## src/rtl/rths_pkg.sv

```systemverilog
`default_nettype none
// ============================================================================
// Module   : rths_pkg
// Brief    : Shared defaults, loader state encoding and constants for the
//            RTHS sorter front end.
// Revision : 1.0 - initial release
// ============================================================================
package rths_pkg;

    localparam int NUM_DEF = 4;
    localparam int W_DEF   = 16;

    // Width of a key count that must be able to represent NUM*NUM itself
    localparam int C_CNT_W = $clog2(NUM_DEF * NUM_DEF) + 1;

    // All-ones is the largest key, so pad slots sort to the tail
    localparam logic [W_DEF-1:0] C_PAD_KEY = '1;

    typedef enum logic [0:0] {
        ST_FILL = 1'b0,
        ST_FULL = 1'b1
    } loader_state_t;

endpackage : rths_pkg
`default_nettype wire

```

## src/rtl/rths_slot_decoder.sv

```systemverilog
`default_nettype none
// ============================================================================
// Module   : rths_slot_decoder
// Brief    : Turns the slot counter into a one-hot write enable and, when
//            RTHS_ROW_LOADER_PAD_EN is defined, a mask of slots to pad.
// Revision : 1.0 - initial release
// ============================================================================
module rths_slot_decoder #(
    parameter int N2    = 16,
    parameter int IDX_W = 4
) (
    input  logic [IDX_W-1:0] i_cnt,
    input  logic             i_we,
    input  logic             i_last,
    output logic [N2-1:0]    o_slot_we,
    output logic [N2-1:0]    o_pad_mask
);

    for (genvar j = 0; j < N2; j++) begin : g_slot
        assign o_slot_we[j] = i_we && (i_cnt == IDX_W'(j));
`ifdef RTHS_ROW_LOADER_PAD_EN
        // Every slot beyond the closing key is filled in the same edge
        assign o_pad_mask[j] = i_we && i_last && (IDX_W'(j) > i_cnt);
`else
        assign o_pad_mask[j] = 1'b0;
`endif
    end

`ifndef RTHS_ROW_LOADER_PAD_EN
    logic w_unused_last;
    assign w_unused_last = i_last;
`endif

endmodule : rths_slot_decoder
`default_nettype wire

```

## src/rtl/rths_row_loader.sv

```systemverilog
`default_nettype none
// ============================================================================
// Module   : rths_row_loader
// Brief    : Serial key stream to NUM x NUM row-major frame; holds the frame
//            on NUM row buses until downstream accepts it.
//            Optional short-frame padding: RTHS_ROW_LOADER_PAD_EN.
// Revision : 1.0 - initial release
// ============================================================================
module rths_row_loader
    import rths_pkg::*;
#(
    parameter int NUM = NUM_DEF,
    parameter int W   = W_DEF
) (
    input  logic                      clk,
    input  logic                      rst,
    input  logic [W-1:0]              in_data,
    input  logic                      in_valid,
    output logic                      in_ready,
    input  logic                      in_last,
    output logic [NUM*W-1:0]          OUT1,
    output logic [NUM*W-1:0]          OUT2,
    output logic [NUM*W-1:0]          OUT3,
    output logic [NUM*W-1:0]          OUT4,
    output logic                      out_valid,
    input  logic                      out_ready,
    output logic [$clog2(NUM*NUM):0]  out_count
);

    localparam int N2    = NUM * NUM;
    localparam int IDX_W = $clog2(N2);
    localparam int CNT_W = IDX_W + 1;
    localparam logic [W-1:0]     c_pad_key = '1;
    localparam logic [IDX_W-1:0] c_last_idx = IDX_W'(N2 - 1);

    loader_state_t      r_state;
    loader_state_t      w_state_nxt;
    logic [IDX_W-1:0]   r_cnt;
    logic [CNT_W-1:0]   r_count;
    logic [W-1:0]       r_slot [N2];

    logic               w_accept;
    logic               w_last;
    logic               w_close;
    logic [N2-1:0]      w_slot_we;
    logic [N2-1:0]      w_pad_mask;
    logic [NUM-1:0][NUM*W-1:0] w_rows;

`ifdef RTHS_ROW_LOADER_PAD_EN
    assign w_last = in_last;
`else
    assign w_last = 1'b0;
    logic w_unused_last;
    assign w_unused_last = in_last;
`endif

    // in_ready is a pure decode of state and reset, never of the handshakes
    assign in_ready = (r_state == ST_FILL) && !rst;
    assign w_accept = in_valid && in_ready;
    assign w_close  = w_accept && ((r_cnt == c_last_idx) || w_last);

    rths_slot_decoder #(
        .N2    (N2),
        .IDX_W (IDX_W)
    ) u_slot_decoder (
        .i_cnt      (r_cnt),
        .i_we       (w_accept),
        .i_last     (w_last),
        .o_slot_we  (w_slot_we),
        .o_pad_mask (w_pad_mask)
    );

    always_comb begin
        w_state_nxt = r_state;
        case (r_state)
            ST_FILL: if (w_close)   w_state_nxt = ST_FULL;
            ST_FULL: if (out_ready) w_state_nxt = ST_FILL;
            default:                w_state_nxt = ST_FILL;
        endcase
    end

    always_ff @(posedge clk) begin
        if (rst) begin
            r_state <= ST_FILL;
            r_cnt   <= '0;
            r_count <= '0;
            for (int j = 0; j < N2; j++) begin
                r_slot[j] <= '0;
            end
        end else begin
            r_state <= w_state_nxt;
            if (w_accept) begin
                r_cnt <= w_close ? '0 : r_cnt + 1'b1;
            end
            if (w_close) begin
                r_count <= CNT_W'(r_cnt) + 1'b1;
            end
            for (int j = 0; j < N2; j++) begin
                if (w_slot_we[j]) begin
                    r_slot[j] <= in_data;
                end else if (w_pad_mask[j]) begin
                    r_slot[j] <= c_pad_key;
                end
            end
        end
    end

    for (genvar r = 0; r < NUM; r++) begin : g_row
        for (genvar l = 0; l < NUM; l++) begin : g_lane
            assign w_rows[r][(l+1)*W-1 -: W] = r_slot[r*NUM + l];
        end
    end

    assign OUT1      = w_rows[0];
    assign OUT2      = w_rows[1];
    assign OUT3      = w_rows[2];
    assign OUT4      = w_rows[3];
    assign out_valid = (r_state == ST_FULL);
    assign out_count = r_count;

endmodule : rths_row_loader
`default_nettype wire

```

## config.mk

```make
export PLATFORM = asap7
export DESIGN_NAME = rths_row_loader
export DESIGN_NICKNAME = d
export VERILOG_FILES = /design/src/rtl/rths_pkg.sv /design/src/rtl/rths_slot_decoder.sv /design/src/rtl/rths_row_loader.sv
export SDC_FILE = /design/constraint.sdc
export NUM_CORES = 1
export LEC_CHECK = 0
export BUFFER_PORTS_ARGS = -buffer_cell BUFx4_ASAP7_75t_R
export CAP_MARGIN = 20
export CORE_AREA = 1.2 1.2 21.9 22.1
export CORNER = BC
export CTS_CLUSTER_DIAMETER = 25
export DETAILED_ROUTE_END_ITERATION = 12
export DIE_AREA = 0 0 23.1 23.3
export PLACE_DENSITY = 0.69
export SLEW_MARGIN = 20
export SYNTH_ARGS = -nofsm -noshare
export SYNTH_HDL_FRONTEND = slang
export SYNTH_SLANG_ARGS = --single-unit
export TNS_END_PERCENT = 30
```

## constraint.sdc

```tcl
# times in ps, capacitances in fF
create_clock -name clk -period 285 [get_ports clk]
set_input_delay 14.25 -clock clk [delete_from_list [all_inputs] [get_ports clk]]
set_output_delay 14.25 -clock clk [all_outputs]
set_load 3 [all_outputs]
```

After elaboration in Yosys (flattened, before gate mapping)

Memories as Yosys holds them, arrays and structs flattened.
Index checks and enable logic that the tools add are counted.

Register bits: 10
RAM bits: 256
Input bits: 21
Output and inout port bits: 263
Logic and storage cells: 127
Memories: 1

Add/subtract/negate cells: 2
Equal/unequal tests: 15
Multiplexer cells: 69
Bitwise operators: 17
Reduce and logical (&&, ||, !) cells: 20

Memories:

| name   | depth | width | read ports | clocked after Yosys merged registers in | write ports | line                  | RTL |
|---|---|---|---|---|---|---|---|
| r_slot | 16    | 16    | 16         | 0                                       | 16          | rths_row_loader.sv:40 | `logic [W-1:0] r_slot [N2];` |

Operators by type and width:

| operator              | count |
|---|---|
| $mux W16              | 16 |
| $mux W1               | 51 |
| $eq A4 B4 Y1 const B  | 8 |
| $logic_and A1 B1 Y1   | 18 |
| $eq A4 B3 Y1 const B  | 4 |
| $or A1 B1 Y1          | 16 |
| $eq A4 B2 Y1 const B  | 2 |
| $add A4 B1 Y5 const B | 1 |
| $add A4 B1 Y4 const B | 1 |
| $eq A4 B1 Y1 const B  | 1 |
| $logic_not A4 Y1      | 1 |
| $mux W4               | 1 |
| $pmux W1 S2           | 1 |
| $logic_not A1 Y1      | 1 |
| $not A1 Y1            | 1 |

Longest topological paths before layout

Gate-level depths: netlist of the first run.

Word-level depth: 8
Mapped depth: 7
Gate-level depth less buffers: 4

Hierarchy

From an unflattened synthesis of the first run, not the netlist that was laid out.

Cell total of the unflattened synthesis: 1,233
Area, all modules: 156.983 um^2

Modules (own cells, without submodules):

| module            | times used | cells an instance | area an instance (um^2) | seq. area each (um^2) |
|---|---|---|---|---|
| rths_row_loader   | 1          | 1,191             | 153.090                 | 77.566 |
| rths_slot_decoder | 1          | 42                | 3.893                   | 0.000 |

Worst setup path before layout of the first run

Ideal clock, no wire load.

Kind: register -> register
Start: register r_cnt[0]
End: memory r_slot[1][61] (netlist bit)
Setup time: 15.0 ps
Data arrival time: 167.2 ps
Data required time: 270.0 ps
Slack: 102.7 ps
Stages on the path, launching flop included: 6
Buffers on the path: 1
Period minus slack after synthesis: 182.3 ps
Cell sequence: DFFHQNx1 -> INVx1 -> AND5x2 -> BUFx6f -> AND4x1 -> AO21x2

RTL lines:

| element                  | line                  | RTL |
|---|---|---|
| start: declaration       | rths_row_loader.sv:38 | `logic [IDX_W-1:0] r_cnt;` |
| start signal: assignment | rths_row_loader.sv:93 | `r_cnt <= w_close ? '0 : r_cnt + 1'b1;` |
| end: declaration         | rths_row_loader.sv:40 |  |

==> results.tsv, run 1 <==
stage	metric	value	unit
status	outcome	completed	
global_route	grt_pass1_vias	11609	
die	start_util	40.0	%
clock_network	cts_resized	0	
detailed_routing	wl	4870	µm
placed_design	dp_slack	53.7	ps
die	coreArea	423	µm²
sta	finClkSkew	6.43	ps
synthesis	netlist_top_cells_area	DFFHQNx1 (46%), AO21x1 (9.0%), AND3x1 (8.7%)	
sta	rsz0062_at_grt	false	
sta	fin_hold_ws	8.95	ps
finish	syn2layout_area_growth	21.6	%
synthesis	yosysMostFrequentCell	DFFHQNx1	
synthesis	ys_types	32	
critical_path	crit_arrival	307	ps
clock_network	root_buffer	BUFx4	
finish	num_antenna_cells	0	
finish	stdcell_count	1818	
clock_network	numCtsBuffers	31	
die	rows	76	
critical_path	r2r-start	r_cnt[3]	
global_route	grt_max_degree	113	
pwr	p_leak	0.141	µW
synthesis	synth_top_cell_area_share	45.8	%
finish	final_cell_area	206	µm²
die	die_y	23.3	µm
sta	finalSetupTns	0	ps
synthesis	ys_top_cells_by_count	DFFHQNx1 (266), INVx1 (265), AO21x1 (174), AND3x1 (169), NOR2x1 (169)	
global_route	grt_usage	10.6	%
global_route	grt_overflow	0	
clock_network	clock-sinks	266	
sta	finalWorstSetupSlack	44.4	ps
die	fp.dieW	23.1	µm
detailed_routing	ant_nets	0	
worst_hold_path	hold_start	in_data[9]	
critical_path	worst_setup_path_end_kind	register	
sta	hold_viol_final	0	
clock_network	htreeDepth	1	
critical_path	cp_cell_sequence	INVx1 -> AND2x4 -> NAND2x2 -> OA211x2	
run	drv_cap	0	
synthesis	synth_area_leader_cell	DFFHQNx1	
finish	multiInputGateArea	69.5	µm²
critical_path	crit_family	simple AND/OR/NAND/NOR gates	
clock_network	clk_latency	77	ps
global_route	grt_first_pass_wirelength	7060	µm
sta	worstMarginPinSlew	140	ps
finish	layout.nets	1667	
clock_network	cts_buffer_depth	3	
sta	max_freq	4160	MHz
die	dieArea	538	µm²
sta	maxSlewViolCount	0	
finish	ff_latch_area	77.6	µm²
pwr	vdd_drop_max	5380	µV
synthesis	syn_nets	1400	
detailed_routing	route.detailed.drc	0	
critical_path	cp.buffers_inverters	1	
synthesis	netlist_area	169	µm²
synthesis	async_flop_share	0	%
sta	relSlewSlack	56.2	%
placed_design	gp_congestion	0.541	
critical_path	startpoint	r_cnt[3]	
critical_path	critPathSlowestCell	DFFHQNx1	
placed_design	hpwl	2910	µm
pwr	power_density	13900	nW/µm²
synthesis	ys.flop_type	DFFHQNx1	
die	ios	284	
detailed_routing	wl_per_cell	2.68	µm
critical_path	start_kind	register	
synthesis	syn_avg_cell_area	0.123	µm²
synthesis	synth_warnings	1	
critical_path	crit_fanout	56	
worst_hold_path	hold_class	in2reg	
sta	setup_viol	0	
placed_design	place_inst	1714	
finish	drive_above_1_share	32.9	%
clock_network	cts_tree	built	
clock_network	path_clk_slew	12	ps
sta	period_needed	241	ps
detailed_routing	viasPerCell	7.07	
detailed_routing	drtPass1Iterations	4	
sta	period_share	84.4	%
detailed_routing	num_vias	12845	
placed_design	placed_area	194	µm²
synthesis	synthCells	1379	
synthesis	synth_seq_cells	266	
critical_path	slowest_delay	56	ps
placed_design	io_buffers	282	
critical_path	path_class	reg2reg	
finish	n_fill_cell	2165	
detailed_routing	initialDrtViolationCount	290	
synthesis	seq_area_frac_synth	45.8	%
critical_path	required	351	ps
## stage by stage
| step | utilization (%) | total power (µW) |
|---|---|---|
| finish | 48.6 | 2870 |
| global route | 48.6 | 2930 |
| CTS | 48.5 | 2870 |
| detailed placement | 45.8 | 1720 |
| global placement | 45.8 | 1720 |
| floorplan | - | 1650 |
## flip-flops by register name (all words and copies together) (netlist names)
name       flops
r_slot       256
r_cnt          4
out_count      5
out_valid      1
## final cells by class
class                   instances  area share (%)
flip-flops and latches        266            37.7
multi-input cells             727            33.8
repair buffers                352            16.9
inverters                     268            5.74
clock buffers                  52            3.67
well taps                     152            2.15
clock inverters                 1          0.0566
## cell families (layout without fill, tap and decap cells)
group / count (synthesis) / after routing / synth area share (%)
simple gates: 404 / 404 / 22.5
buf+inv: 386 / 673 / 13.1
compound gates: 322 / 322 / 18.4
flops: 266 / 266 / 45.8
xor+xnor: 1 / 1 / 0.0947
## where the power goes
group          switching (µW)  leakage (µW)  internal (µW)  total, µW
Combinational             148        0.0911           91.0        239
Clock                     516       0.00640            655       1170
Sequential               16.9        0.0438           1440       1460
## worst reg2reg max path, delay by kind of cell, from the launching register on
| family | cells | stage delay (ps) |
|---|---|---|
| DFF | 1 | 56 |
| and+or+nand+nor | 2 | 125 |
| AOI/OAI and AO/OA | 1 | 32 |
| buffers and inverters | 1 | 16 |
## per-layer routing
layer	up-vias	GRT usage (%)	wire [µm]
M7	-	0	0
M6	0	0	0
M5	0	2.11	154
M4	206	4.00	588
M3	917	21.3	2300
M2	6828	24.2	1820
M1	4894	-	-
## final timing paths
path | endpoint | slack [ps] | cells past startpoint
max | r_slot[1][55] | 44 | 4
max reg2reg | r_slot[1][55] | 44 | 4
min | r_slot[1][25] | 9 | 6
min reg2reg | out_count[4] | 38 | 1
## cell usage in the layout, fill, tap and decap left out
cell / Yosys / routed
BUFx4: 1 / 284
DFFHQNx1: 266 / 266
INVx1: 265 / 265
AO21x1: 174 / 174
NOR2x1: 169 / 169
AND3x1: 169 / 169
BUFx2: 76 / 59
AO21x2: 52 / 52
OA21x2: 33 / 33
OAI21x1: 32 / 32
OA211x2: 28 / 28
BUFx8: 0 / 28
NOR3x1: 16 / 16
BUFx3: 16 / 16
AND4x1: 14 / 14
BUFx4f: 8 / 8
NAND2x2: 7 / 7
NAND2x1: 7 / 7
AND2x2: 4 / 4
AND4x2: 4 / 4
BUFx6f: 17 / 4
AND5x2: 3 / 3
AOI21x1: 3 / 3
OR2x2: 3 / 3
BUFx12: 0 / 3
INVx2: 2 / 2
AND2x4: 2 / 2
OR5x1: 2 / 2
BUFx16f: 0 / 2
INVx5: 1 / 1
NOR2x2: 1 / 1
OR3x1: 1 / 1
XNOR2x2: 1 / 1
OR5x2: 1 / 1
AND3x2: 1 / 1
INVx6: 0 / 1
## timing repair
item	CTS	global route
hold endpoints to repair	261	4
hold buffers	47	2
setup endpoints to repair	0	0
setup buffers	0	0
Note: power is estimated with default switching activity, not from simulation.
==> inputs of run 2 (changes only) <==
==> constraint.sdc (replaced) <==
# times in ps, capacitances in fF
create_clock -name clk -period 240 [get_ports clk]
set_input_delay 12 -clock clk [delete_from_list [all_inputs] [get_ports clk]]
set_output_delay 12 -clock clk [all_outputs]
set_load 3 [all_outputs]
==> run 2 against run 1 <==
Effect of this change:
- final cell count hardly changed
- sequential power is 18% higher
- register-to-register slack worse by 28 ps
- largest power group unchanged
- sequential share of layout area is 0.067 points higher
==> results.tsv, run 2 (synthesis gave the netlist of run 1 again) <==
stage	metric	value	unit
critical_path	ff2ff_path_depth	5	
finish	layout.nets	1669	
clock_network	path_clk_slew	12	ps
detailed_routing	initialDrtViolationCount	257	
clock_network	cts_tree	built	
detailed_routing	viasPerCell	7.10	
finish	multiInputGateArea	69.5	µm²
global_route	grt_first_pass_wirelength	7010	µm
sta	fin_hold_ws	5.16	ps
critical_path	rrSetupSlack	16	ps
detailed_routing	wl_m3	2240	µm
die	die_y	23.3	µm
worst_hold_path	min_to	out_valid	
global_route	grt_max_degree	91	
finish	fin_util	48.6	%
finish	num_antenna_cells	0	
pwr	vdd_drop_max	5040	µV
die	start_util	40.0	%
critical_path	worst_setup_path_end_kind	output port	
placed_design	placed_area	195	µm²
pwr	p_leak	0.142	µW
finish	final_cell_area	206	µm²
die	ios	284	
sta	rsz0062_at_grt	false	
detailed_routing	wl	4820	µm
detailed_routing	num_vias	12920	
worst_hold_path	hold_start	out_ready	
placed_design	hpwl	2950	µm
clock_network	clk_latency	77	ps
critical_path	r2r-start	r_cnt[1]	
finish	n_fill_cell	2110	
sta	finalSetupTns	0	ps
pwr	pwr-share-clk	39.5	%
detailed_routing	ant_nets	0	
pwr	comb_power_share	8.4	%
finish	mostFrequentLayoutCells	BUFx4 (284), DFFHQNx1 (266), INVx1 (265)	
status	outcome	completed	
pwr	power.share.sequential	52.1	%
die	rows	76	
die	fp.dieW	23.1	µm
global_route	grt_usage	10.5	%
detailed_routing	drtPass1Iterations	3	
critical_path	start_kind	primary input	
finish	regMostFlops	r_slot	
pwr	intPower	2520	µW
clock_network	clock-sinks	266	
finish	syn2layout_area_growth	21.4	%
critical_path	r2r_end	r_slot[0][63]	
pwr	swShare	23.9	%
clock_network	numCtsBuffers	30	
die	coreArea	423	µm²
sta	setup_viol	0	
placed_design	io_buffers	282	
finish	stdcell_count	1819	
detailed_routing	wl_m2	1800	µm
worst_hold_path	hold_depth	7	
pwr	p_sw	794	µW
clock_network	htreeDepth	1	
clock_network	root_buffer	BUFx4	
detailed_routing	route.detailed.drc	0	
sta	period_needed	225	ps
sta	max_freq	4450	MHz
sta	period_share	93.7	%
detailed_routing	wl_m4	595	µm
placed_design	gp_congestion	0.541	
die	dieArea	538	µm²
detailed_routing	wl_per_cell	2.65	µm
finish	largest_register_ffs	256	
critical_path	crit_fanout	41	
sta	finClkSkew	6.28	ps
global_route	grt_pass1_vias	11675	
sta	relSlewSlack	42.0	%
global_route	grt_overflow	0	
critical_path	crit_arrival	213	ps
finish	ff_latch_area	77.6	µm²
pwr	power_density	16100	nW/µm²
sta	hold_viol_final	0	
critical_path	path_class	in2out	
finish	drive_above_1_share	32.9	%
sta	maxSlewViolCount	0	
finish	final_common_cell	BUFx4	
critical_path	required	228	ps
worst_hold_path	hold_class	in2reg	
sta	worstMarginPinSlew	186	ps
placed_design	place_inst	1725	
clock_network	cts_buffer_depth	3	
run	drv_cap	0	
==> run 2: final cells by class <==
class	count	area share, %
Clock buffer	50	3.41
Inverter	268	5.75
Tap cell	152	2.16
Clock inverter	1	0.0355
Multi-Input combinational cell	727	33.8
Sequential cell	266	37.7
Timing Repair Buffer	355	17.1
==> run 2: per-stage QoR <==
step / power [µW] / setup slack, ps
finish: 3320 / 15.1
global route: 3400 / 3.20
CTS: 3330 / 13.7
detailed placement: 2040 / 29.8
global placement: 2040 / 31.6
floorplan: 1960 / 57.7
==> run 2: worst max path at each step <==
| stage | startpoint | end | slack (ps) |
|---|---|---|---|
| floorplan | r_cnt[0] | r_slot[1][61] | 58 |
| finish | rst | in_ready | 15 |
| CTS | rst | in_ready | 14 |
| global placement | r_cnt[1] | r_slot[0][57] | 32 |
| global route | rst | in_ready | 3 |
| detailed placement | r_cnt[1] | r_slot[0][51] | 30 |
==> run 2: timing repair <==
item	CTS	global route
hold endpoints to repair	262	0
resized for setup	0	0
hold buffers	43	0
setup buffers	0	0
==> run 2: critical path: stages <==
cell    delay [ps]
BUFx2           11
BUFx2           13
BUFx6f          14
BUFx2           37
INVx2           35
BUFx3           36
AND2x2          25
BUFx4           20
==> run 2: layer usage <==
| metal | vias to the layer above | GRT usage [%] | share of wire (%) |
|---|---|---|---|
| M5 | 2 | 2.44 | 3.7 |
| M7 | - | 0 | 0 |
| M1 | 4897 | - | - |
| M4 | 210 | 4.38 | 12 |
| M6 | 0 | 0.103 | 0.083 |
| M3 | 974 | 20.8 | 47 |
| M2 | 6837 | 23.7 | 37 |
==> run 2: power by group through the flow <==
stage,combinational (µW),sequential [µW],clock [µW]
after floorplan,183,1780,0
after global placement,262,1780,0
after detailed placement,262,1780,0
after CTS,282,1730,1320
after global routing,291,1730,1380
final,279,1730,1310
